## src/rtl/cpu_pkg.sv

```systemverilog
// Shared CPU constants: address/counter widths, reset PC and PC-stage state encoding.
package cpu_pkg;

  localparam int unsigned PC_WIDTH  = 8;
  localparam int unsigned CNT_WIDTH = 8;
  localparam logic [PC_WIDTH-1:0] RESET_PC = 8'h00;

  // PC-stage run state; single bit so the registered state is the Halted flag itself.
  typedef enum logic {
    STATE_RUN    = 1'b0,
    STATE_HALTED = 1'b1
  } state_e;

endpackage

```

## src/rtl/sat_counter.sv

```systemverilog
// Event counter that sticks at all-ones instead of wrapping.
module sat_counter #(
  parameter int unsigned WIDTH = 8
) (
  input  logic             clock,
  input  logic             reset,
  input  logic             clear,
  input  logic             inc,
  output logic [WIDTH-1:0] count
);

  logic [WIDTH-1:0] count_q;
  logic [WIDTH-1:0] count_d;

  // Next count: synchronous clear wins, otherwise step unless already saturated.
  always_comb begin
    count_d = count_q;
    if (clear) begin
      count_d = '0;
    end else if (inc && (count_q != {WIDTH{1'b1}})) begin
      count_d = count_q + WIDTH'(1);
    end
  end

  // Count register, cleared asynchronously.
  always_ff @(posedge clock or posedge reset) begin
    if (reset) begin
      count_q <= '0;
    end else begin
      count_q <= count_d;
    end
  end

  assign count = count_q;

endmodule

```

## src/rtl/pc_branch_unit.sv

```systemverilog
// Program counter, branch resolution and RUN/HALTED control for the 8-bit CPU.
module pc_branch_unit #(
  parameter int unsigned           PC_WIDTH  = cpu_pkg::PC_WIDTH,
  parameter logic [PC_WIDTH-1:0]   RESET_PC  = cpu_pkg::RESET_PC,
  parameter int unsigned           CNT_WIDTH = cpu_pkg::CNT_WIDTH
) (
  input  logic                 clock,
  input  logic                 reset,
  input  logic                 Zero,
  input  logic                 Branch,
  input  logic                 Jump,
  input  logic                 Halt,
  input  logic                 Stall,
  input  logic                 Start,
  input  logic [PC_WIDTH-1:0]  Offset,
  input  logic [PC_WIDTH-1:0]  JumpTarget,
  output logic [PC_WIDTH-1:0]  PC,
  output logic [PC_WIDTH-1:0]  PCPlus1,
  output logic                 Taken,
  output logic                 Halted,
  output logic [CNT_WIDTH-1:0] InstrCount,
  output logic [CNT_WIDTH-1:0] BranchCount
);

  import cpu_pkg::state_e;
  import cpu_pkg::STATE_RUN;
  import cpu_pkg::STATE_HALTED;

  state_e              state_q;
  state_e              state_d;
  logic [PC_WIDTH-1:0] pc_q;
  logic [PC_WIDTH-1:0] pc_d;
  logic [PC_WIDTH-1:0] branch_target;
  logic                retire;
  logic                instr_inc;
  logic                branch_inc;

  // Sequential and branch addresses; both wrap modulo 2^PC_WIDTH.
  assign PCPlus1       = pc_q + PC_WIDTH'(1);
  assign branch_target = PCPlus1 + Offset;

  // State register.
  always_ff @(posedge clock or posedge reset) begin
    if (reset) begin
      state_q <= STATE_RUN;
    end else begin
      state_q <= state_d;
    end
  end

  // Next state: a non-stalled halt parks the stage, Start resumes it.
  always_comb begin
    state_d = state_q;
    case (state_q)
      STATE_RUN: begin
        if (!Stall && Halt) begin
          state_d = STATE_HALTED;
        end
      end
      STATE_HALTED: begin
        if (Start) begin
          state_d = STATE_RUN;
        end
      end
      default: state_d = STATE_RUN;
    endcase
  end

  // Outputs decoded from state: retire/redirect qualifiers and counter strobes.
  always_comb begin
    retire     = 1'b0;
    Taken      = 1'b0;
    instr_inc  = 1'b0;
    branch_inc = 1'b0;
    if (state_q == STATE_RUN) begin
      retire     = !Stall;
      Taken      = !Stall && !Halt && (Jump || (Branch && Zero));
      instr_inc  = !Stall;
      branch_inc = !Stall && !Halt && !Jump && Branch && Zero;
    end
  end

  // Next PC, first match wins: halt holds, jump, taken branch, then fall-through.
  always_comb begin
    pc_d = pc_q;
    if (retire) begin
      if (Halt) begin
        pc_d = pc_q;
      end else if (Jump) begin
        pc_d = JumpTarget;
      end else if (Branch && Zero) begin
        pc_d = branch_target;
      end else begin
        pc_d = PCPlus1;
      end
    end else if ((state_q == STATE_HALTED) && Start) begin
      // Resume past the halt instruction.
      pc_d = PCPlus1;
    end
  end

  // PC register.
  always_ff @(posedge clock or posedge reset) begin
    if (reset) begin
      pc_q <= RESET_PC;
    end else begin
      pc_q <= pc_d;
    end
  end

  sat_counter #(.WIDTH(CNT_WIDTH)) u_instr_cnt (
    .clock (clock),
    .reset (reset),
    .clear (1'b0),
    .inc   (instr_inc),
    .count (InstrCount)
  );

  sat_counter #(.WIDTH(CNT_WIDTH)) u_branch_cnt (
    .clock (clock),
    .reset (reset),
    .clear (1'b0),
    .inc   (branch_inc),
    .count (BranchCount)
  );

  assign PC     = pc_q;
  assign Halted = (state_q == STATE_HALTED);

endmodule

```

## config.mk

```make
export PLATFORM = ihp-sg13g2
export DESIGN_NAME = pc_branch_unit
export DESIGN_NICKNAME = d
export VERILOG_FILES = /design/src/rtl/cpu_pkg.sv /design/src/rtl/sat_counter.sv /design/src/rtl/pc_branch_unit.sv
export SDC_FILE = /design/constraint.sdc
export NUM_CORES = 1
export LEC_CHECK = 0
export ABC_AREA = 0
export BUFFER_PORTS_ARGS = -buffer_cell sg13g2_buf_2
export CAP_MARGIN = 20
export CORE_MARGIN = 20
export CORE_UTILIZATION = 40
export DETAILED_ROUTE_END_ITERATION = 8
export GPL_ROUTABILITY_DRIVEN = 0
export PLACE_DENSITY = 0.65
export SYNTH_ARGS = -nofsm -noshare
export SYNTH_HDL_FRONTEND = slang
export SYNTH_SLANG_ARGS = --single-unit
```

## constraint.sdc

```tcl
create_clock -name clock -period 1.5 [get_ports clock]
set_input_delay 0.075 -clock clock [delete_from_list [all_inputs] [get_ports clock]]
set_output_delay 0.075 -clock clock [all_outputs]
set_load 0.05 [all_outputs]
```

==> results of run 1 <==
-- what timing repair did --
item | CTS | global route
setup buffers | 6 | 1
setup endpoints to repair | 3 | 5
gates resized for setup | 1 | 2
hold buffers | 0 | 0
pin swaps | 7 | 9
-- report_power, final --
group          switching (mW)  internal [mW]
Combinational            1.25          0.670
Sequential              0.128           1.19
Clock                   0.143          0.129
Total                    1.53           1.99
-- worst min path at each step --
stage                                      startpoint                                end  slack [ns]  depth (start not counted)
floorplan                                        Halt                   Halted$_DFF_PP0_        0.19                          2
global placement     u_instr_cnt.count[5]$_DFFE_PP0P_   u_instr_cnt.count[5]$_DFFE_PP0P_        0.28                          1
detailed placement  u_branch_cnt.count[5]$_DFFE_PP0P_  u_branch_cnt.count[5]$_DFFE_PP0P_        0.28                          1
CTS                                     JumpTarget[7]                  PC[7]$_DFFE_PP0P_        0.09                          3
global route                            JumpTarget[7]                  PC[7]$_DFFE_PP0P_        0.10                          3
finish                                  JumpTarget[7]                  PC[7]$_DFFE_PP0P_        0.11                          3
-- through the flow --
stage | std cells | setup TNS [ns] | hold slack, ns | area [um2] | total power [mW]
2_1_floorplan | 247 | -0.572 | 0.194 | 3520 | 2.71
3_3_place_gp | 322 | 0 | 0.282 | 4100 | 3.20
3_5_place_dp | 322 | -0.0826 | 0.284 | 4100 | 3.22
4_1_cts | 336 | -0.00507 | 0.0946 | 4240 | 3.53
5_1_grt | 337 | -0.613 | 0.103 | 4250 | 3.72
6_report | 337 | 0 | 0.106 | 4250 | 3.52
-- placed cells by master, fill, tap and decap left out, drive strengths merged, types with 9 or more instances in the layout --
cell type | netlist | routed
nand2b | 9 | 9
xnor2 | 17 | 17
dfrbpq | 25 | 25
nor3 | 13 | 13
nor2 | 17 | 17
a22oi | 12 | 12
o21ai | 16 | 16
nand2 | 18 | 18
a21oi | 19 | 19
nand3 | 12 | 12
inv | 17 | 20
a21o | 9 | 9
buf | 12 | 99
-- flip-flops by register name, summed over array words and instances, names as in the netlist --
signal,count
Halted,1
PC,8
u_branch_cnt.count,8
u_instr_cnt.count,8
-- cell families (layout without fill, tap and decap cells) --
kind of cell	after synthesis	in the layout	synth area share (%)
simple gates	105	105	27.6
compound gates	62	62	18.5
buf+inv	29	119	7.67
flops	25	25	35.0
xor+xnor	22	22	9.12
mux	4	4	2.12
-- layer usage --
layer,part of all wire (%),wire length [um],global-route usage (%)
Metal4,2.7,218,0.0537
Metal3,43,3450,9.30
Metal5,0,0,0
Metal2,55,4430,16.6
-- tightest hold or removal path, delay by kind of cell --
kind | cells | cell delay, ns
compound gates | 2 | 0.13
buf+inv | 1 | 0.06
-- layout make-up --
| cell class | count | area share [%] |
|---|---|---|
| Multi-Input combinational cell | 193 | 47.7 |
| Clock buffer | 5 | 1.71 |
| Sequential cell | 25 | 29.0 |
| Inverter | 17 | 2.22 |
| Clock inverter | 3 | 0.384 |
| Timing Repair Buffer | 94 | 19.1 |
==> results.json, run 1 <==
{
  "status": "completed",
  "clk_latency_ns": 0.19,
  "grt_overflow": 0,
  "ys_ff_latch": 25,
  "ir_drop_uv": 7330,
  "drt_wl_total_um": 8100,
  "cts_tree": "done",
  "die_h_um": 134,
  "multi_input_comb_area_mm2": 0.00203,
  "port_buffers": 57,
  "antenna_found_initial": 0,
  "report.final.hold_viol_count": 0,
  "worst-r2r-cell-count": 9,
  "num_antenna_cells": 0,
  "syn_area_mm2": 0.00350,
  "drt_drc_violations_left": 0,
  "cp_data_arrival_time_ns": 1.56,
  "grt_pass1_vias": 1999,
  "grt_pass1_wl_um": 12700,
  "cts-root-buf": "buf_4",
  "grt_max_degree": 9,
  "r2r_slack_ns": 0.006,
  "max_slew_margin_pct": 90.2,
  "area_delta_synth_final_pct": 21.4,
  "routedWlPerCell_um": 24.0,
  "dpl_worst_slack_ns": -0.0594,
  "avgSynthCellArea_um2": 14.2,
  "critPathMaxFanout": 6,
  "fill_cells": 522,
  "r2r_start": "PC[0]$_DFFE_PP0P_",
  "rsz0062_at_grt": "true",
  "cts.clk_slew.worst_paths_ns": 0.05,
  "period_share_pct": 99.6,
  "hold_class": "input pin to flop",
  "critical_path.top_delay_family": "compound AO/OA/AOI/OAI gates",
  "yosys.area.top_type": "dfrbpq_1",
  "start_util_pct": 41.5,
  "crit_end": "PC[7]$_DFFE_PP0P_",
  "slew_viol_final": 0,
  "synth_area_leaders": "dfrbpq_1, xnor2_1, a21oi_1, o21ai_1, a22oi_1",
  "ys_warn_count": 1,
  "crit_path_cell_trace": "o21ai_1 -> a221oi_1 -> buf_2 -> a21o_1 -> nand4_1 -> a221oi_1 -> a21o_1 -> and4_1 -> a22oi_1",
  "dieArea_mm2": 0.0178,
  "synthDistinctLibCells": 34,
  "utilization_pct": 50.4,
  "io_pins": 58,
  "cts_buffers": 5,
  "fmax_mhz": 670,
  "period_needed_ns": 1.49,
  "seqCellArea_mm2": 0.00123,
  "cts_sinks": 25,
  "dp_hpwl_um": 6540,
  "synth_nets": 271,
  "synth_flop_cell": "dfrbpq_1",
  "setup_ws_ns": 0.00641,
  "synth.most_common_cell": "dfrbpq_1",
  "ant_nets": 0,
  "syn_inst": 247,
  "crit_start": "PC[0]$_DFFE_PP0P_",
  "vias": 1984,
  "critical-path-max-stage-delay_ns": 0.22,
  "rows": 24,
  "viasPerCell": 5.89,
  "worst_pin_slew_ns": 0.245,
  "drv_fanout": 0,
  "layout-drive-gt1-share_pct": 23.4,
  "core_area_mm2": 0.00845,
  "reg2reg_to": "PC[7]$_DFFE_PP0P_",
  "power.static_leakage_nw": 279,
  "die_w_um": 134,
  "yosysTopAreaCellShare_pct": 35.0,
  "cts.path.max_buffers": 2,
  "startpoint_type": "flop",
  "worstPathRequired_ns": 1.57,
  "htree_levels": 2,
  "critical_path_depth": 9,
  "finClkSkew_ns": 0.00529,
  "powerDensity_mw_per_mm2": 827,
  "cap_viol_max_count": 0,
  "cp_slowest_cell": "dfrbpq_2",
  "final_nets": 360,
  "tap_cells": 0,
  "grtUsageTotal_pct": 6.25,
  "finalSetupViolations": 0,
  "critical_path_buf_inv_count": 1,
  "crit_type": "flop to flop",
  "cp-end-kind": "flop",
  "dr.pass1.iters": 4,
  "synth_seq_area_share_pct": 35.0,
  "synth_common_cells": "dfrbpq_1, a21oi_1, nand2_1, xnor2_1",
  "drt_first_iter_violations": 94
}
Note: power is estimated with default switching activity, not from simulation.
==> inputs of run 2 (changes only) <==
--- a/config.mk
+++ b/config.mk
@@ -9,10 +9,10 @@
 export BUFFER_PORTS_ARGS = -buffer_cell sg13g2_buf_2
 export CAP_MARGIN = 20
 export CORE_MARGIN = 20
-export CORE_UTILIZATION = 40
+export CORE_UTILIZATION = 49
 export DETAILED_ROUTE_END_ITERATION = 8
 export GPL_ROUTABILITY_DRIVEN = 0
-export PLACE_DENSITY = 0.65
+export PLACE_DENSITY = 0.78
 export SYNTH_ARGS = -nofsm -noshare
 export SYNTH_HDL_FRONTEND = slang
 export SYNTH_SLANG_ARGS = --single-unit
==> results.json, run 2 (synthesis results as in run 1) <==
{
  "finalSetupViolations": 1,
  "cts.path.max_buffers": 2,
  "stdcell_count": 336,
  "finClkSkew_ns": 0.00470,
  "final_nets": 359,
  "htree_levels": 2,
  "dr.pass1.iters": 4,
  "drt_first_iter_violations": 135,
  "power.share.clock_pct": 7.9,
  "cts_tree": "done",
  "power.static_leakage_nw": 168,
  "cts_buffers": 5,
  "fin_area_mm2": 0.00425,
  "highest_layer": "Metal4",
  "dpl_worst_slack_ns": 0.00524,
  "powerDensity_mw_per_mm2": 817,
  "cp_data_arrival_time_ns": 1.61,
  "ant_nets": 0,
  "seqCellArea_mm2": 0.00123,
  "worstPathRequired_ns": 1.57,
  "port_buffers": 57,
  "dr_wl_metal3_um": 3390,
  "grt_max_degree": 9,
  "grtUsageTotal_pct": 6.80,
  "io_pins": 58,
  "grt_pass1_wl_um": 12200,
  "core_area_mm2": 0.00667,
  "cap_viol_max_count": 0,
  "routedWlPerCell_um": 22.9,
  "clk_latency_ns": 0.20,
  "switching_share_pct": 43.5,
  "dp_hpwl_um": 6360,
  "p_switching_mw": 1.51,
  "cts_sinks": 25,
  "power.internal_mw": 1.96,
  "startpoint_type": "flop",
  "power.total_mw": 3.47,
  "slew_viol_final": 0,
  "violations": "negative setup slack",
  "ir_drop_uv": 7430,
  "hold_class": "input pin to flop",
  "multi_input_comb_area_mm2": 0.00205,
  "power_frac_comb_pct": 53.5,
  "cp-end-kind": "flop",
  "tap_cells": 0,
  "dieArea_mm2": 0.0155,
  "report.final.hold_viol_count": 0,
  "max_slew_margin_pct": 90.8,
  "mostFrequentLayoutCell": "buf_2",
  "period_needed_ns": 1.54,
  "r2r_slack_ns": -0.04,
  "utilization_pct": 63.7,
  "tns_ns": -0.0377,
  "drt_wl_total_um": 7690,
  "crit_type": "flop to flop",
  "fmax_mhz": 650,
  "hold_ws_ns": 0.100,
  "viasPerCell": 5.90,
  "cts-root-buf": "buf_4",
  "antenna_found_initial": 0,
  "layout-drive-gt1-share_pct": 24.4,
  "die_w_um": 125,
  "num_antenna_cells": 0,
  "hold_buffers": 0,
  "die_h_um": 125,
  "worst_pin_slew_ns": 0.230,
  "rsz0062_at_grt": "true",
  "drv_fanout": 0,
  "dr_wl_metal4_um": 250,
  "wl_metal2_um": 4050,
  "area_delta_synth_final_pct": 21.3,
  "vias": 1981,
  "setup_ws_ns": -0.0377,
  "placed_area_mm2": 0.00408,
  "status": "finished with violations",
  "dp.cells": 322,
  "cts.clk_slew.worst_paths_ns": 0.05,
  "period_share_pct": 103,
  "start_util_pct": 52.5,
  "layout_common_cells": "buf_2, buf_1, dfrbpq_1",
  "drt_drc_violations_left": 0,
  "seqPwrFrac_pct": 38.5,
  "fill_cells": 383,
  "rows": 21,
  "grt_overflow": 0,
  "grt_pass1_vias": 2018,
  "critPathMaxFanout": 7
}
[run 2: worst paths after layout]
path | start | endpoint | cells after the start
min in group asynchronous | reset | Halted$_DFF_PP0_ | 2
hold / removal | Halt | Halted$_DFF_PP0_ | 3
hold reg to reg | u_instr_cnt.count[4]$_DFFE_PP0P_ | u_instr_cnt.count[4]$_DFFE_PP0P_ | 1
setup reg to reg | PC[0]$_DFFE_PP0P_ | PC[7]$_DFFE_PP0P_ | 10
max in group asynchronous | reset | PC[4]$_DFFE_PP0P_ | 3
setup / recovery | PC[0]$_DFFE_PP0P_ | PC[7]$_DFFE_PP0P_ | 10
[run 2: timing repair]
action / in CTS / in global routing
endpoints found under the setup margin: 1 / 5
gates resized for setup: 1 / 7
setup buffers: 0 / 6
pin swaps: 1 / 6
[run 2: layout make-up]
| cell class | instances | area share, % |
|---|---|---|
| Sequential cell | 25 | 29.0 |
| Inverter | 17 | 2.22 |
| Clock inverter | 3 | 0.384 |
| Timing Repair Buffer | 93 | 18.4 |
| Multi-Input combinational cell | 193 | 48.2 |
| Clock buffer | 5 | 1.71 |
[run 2: power by group through the flow]
| stage | Sequential, mW | Clock (mW) | Combinational, mW |
|---|---|---|---|
| global route | 1.36 | 0.309 | 2.02 |
| detailed placement | 1.35 | 0 | 1.81 |
| floorplan | 1.68 | 0 | 1.03 |
| finish | 1.34 | 0.275 | 1.86 |
| global placement | 1.34 | 0 | 1.80 |
| CTS | 1.34 | 0.283 | 1.82 |
[run 2: critical path: stages, from the launching register on]
cell	delay, ns
dfrbpq_2	0.23
buf_1	0.10
nor4_2	0.06
nor2_1	0.14
buf_1	0.13
a21o_1	0.12
nand4_1	0.11
a221oi_1	0.21
nand4_1	0.15
and4_1	0.11
a22oi_1	0.07
[run 2: metal layers]
| layer | vias up | track usage, % |
|---|---|---|
| Metal5 | - | 0 |
| Metal4 | 0 | 0.211 |
| Metal3 | 39 | 10.4 |
| Metal2 | 876 | 17.5 |
| Metal1 | 1066 | - |
==> inputs of run 3 (changes only) <==
--- a/config.mk
+++ b/config.mk
@@ -6,7 +6,7 @@
 export NUM_CORES = 1
 export LEC_CHECK = 0
 export ABC_AREA = 0
-export BUFFER_PORTS_ARGS = -buffer_cell sg13g2_buf_2
+export BUFFER_PORTS_ARGS = -buffer_cell sg13g2_buf_4
 export CAP_MARGIN = 20
 export CORE_MARGIN = 20
 export CORE_UTILIZATION = 49
==> results.json, run 3 (synthesis results as in run 1) <==
{
  "port_buffers": 57,
  "ant_nets": 0,
  "ir_drop_uv": 4140,
  "vias": 2034,
  "dr_wl_metal4_um": 246,
  "powerDensity_mw_per_mm2": 810,
  "power.share.clock_pct": 7.3,
  "area_delta_synth_final_pct": 30.3,
  "worst_pin_slew_ns": 0.194,
  "drt_drc_violations_left": 0,
  "antenna_found_initial": 0,
  "clk_latency_ns": 0.19,
  "period_share_pct": 101,
  "switching_share_pct": 42.2,
  "power.static_leakage_nw": 157,
  "reg2reg_to": "PC[6]$_DFFE_PP0P_",
  "cp-end-kind": "flop",
  "rows": 21,
  "crit_type": "flop to flop",
  "start_util_pct": 52.5,
  "seqPwrFrac_pct": 36.3,
  "cts_tree": "done",
  "wl_metal2_um": 4450,
  "power.total_mw": 3.70,
  "hold_buffers": 0,
  "dr.pass1.iters": 4,
  "die_h_um": 125,
  "holdPathEnd": "Halted$_DFF_PP0_",
  "num_antenna_cells": 0,
  "power.internal_mw": 2.14,
  "utilization_pct": 68.5,
  "finalSetupViolations": 3,
  "startpoint_type": "flop",
  "grt_max_degree": 9,
  "stdcell_count": 338,
  "routedWlPerCell_um": 24.0,
  "hold_start": "Halt",
  "layout_common_cells": "buf_4, buf_1, dfrbpq_1",
  "hold_class": "input pin to flop",
  "status": "finished with violations",
  "finClkSkew_ns": 0.00195,
  "drt_wl_total_um": 8120,
  "mostFrequentLayoutCell": "buf_4",
  "viasPerCell": 6.02,
  "htree_levels": 2,
  "final_nets": 361,
  "cp_data_arrival_time_ns": 1.59,
  "max_slew_margin_pct": 92.3,
  "dr_wl_metal3_um": 3420,
  "grt_pass1_wl_um": 13100,
  "period_needed_ns": 1.51,
  "cts_buffers": 5,
  "layout-drive-gt1-share_pct": 24.0,
  "die_w_um": 125,
  "worstPathRequired_ns": 1.57,
  "r2r_start": "PC[0]$_DFFE_PP0P_",
  "cts.clk_slew.worst_paths_ns": 0.05,
  "r2r_slack_ns": -0.01,
  "power_frac_comb_pct": 56.4,
  "report.final.hold_viol_count": 0,
  "whs_path_depth": 3,
  "cts-root-buf": "buf_4",
  "dp.cells": 320,
  "worst-r2r-cell-count": 10,
  "critPathMaxFanout": 7,
  "drt_first_iter_violations": 94,
  "cts.path.max_buffers": 2,
  "rsz0062_at_grt": "true",
  "tap_cells": 0,
  "cts_sinks": 25,
  "dieArea_mm2": 0.0155,
  "io_pins": 58,
  "grtUsageTotal_pct": 7.36,
  "fmax_mhz": 660,
  "cap_viol_max_count": 0,
  "slew_viol_final": 0,
  "dp_hpwl_um": 6670,
  "violations": "negative setup slack",
  "drv_fanout": 0,
  "core_area_mm2": 0.00667,
  "p_switching_mw": 1.56,
  "setup_ws_ns": -0.0141,
  "grt_pass1_vias": 2079,
  "grt_overflow": 0
}
==> run 3: per-stage QoR <==
stage                     setup slack [ns]  hold slack [ns]  area, um2   TNS, ns
after floorplan                     -0.165            0.194       3520    -0.572
after global placement            -0.00151            0.279       4380  -0.00151
after detailed placement            -0.103            0.280       4380    -0.103
after CTS                         0.000122           0.0714       4520         0
after global routing                -0.122           0.0886       4570    -0.429
final                              -0.0141           0.0809       4570   -0.0192
==> run 3: worst max-delay path by stage <==
| stage | startpoint | end |
|---|---|---|
| after global placement | PC[0]$_DFFE_PP0P_ | PC[7]$_DFFE_PP0P_ |
| after floorplan | PC[2]$_DFFE_PP0P_ | PC[7]$_DFFE_PP0P_ |
| after global routing | PC[0]$_DFFE_PP0P_ | PC[4]$_DFFE_PP0P_ |
| after detailed placement | PC[0]$_DFFE_PP0P_ | PC[7]$_DFFE_PP0P_ |
| final | PC[0]$_DFFE_PP0P_ | PC[6]$_DFFE_PP0P_ |
| after CTS | PC[0]$_DFFE_PP0P_ | PC[6]$_DFFE_PP0P_ |
==> run 3: area by class of cell <==
class                           instances  area [um2]
Timing Repair Buffer                   95        1120
Inverter                               17        94.3
Fill cell                             356        2100
Clock buffer                            5        72.6
Sequential cell                        25        1230
Multi-Input combinational cell        193        2030
Clock inverter                          3        16.3
==> run 3: power by group through the flow <==
stage                     sequential (mW)  clock (mW)  combinational (mW)
after CTS                            1.34       0.282                2.06
after global placement               1.35           0                1.96
final                                1.34       0.270                2.09
after floorplan                      1.68           0                1.03
after detailed placement             1.36           0                2.00
after global routing                 1.36       0.313                2.25
==> run 3: repair_timing <==
item / in CTS / in global routing
pin swaps: 7 / 10
gates resized for setup: 2 / 3
endpoints found under the setup margin: 3 / 5
setup buffers: 6 / 4
==> run 3: per-layer routing <==
metal   share of wire [%]  track usage, %
Metal2                 55            19.1
Metal4                3.0          0.0903
Metal5                  0               0
Metal3                 42            11.2
==> run 3: critical path, cell delays in order, from the launching register on <==
cell	delay, ns
dfrbpq_2	0.21
and2_1	0.10
a221oi_1	0.16
buf_2	0.15
buf_1	0.08
a21oi_1	0.08
nor3_2	0.14
a21oi_1	0.09
or4_1	0.22
a21oi_1	0.08
nand3b_1	0.08
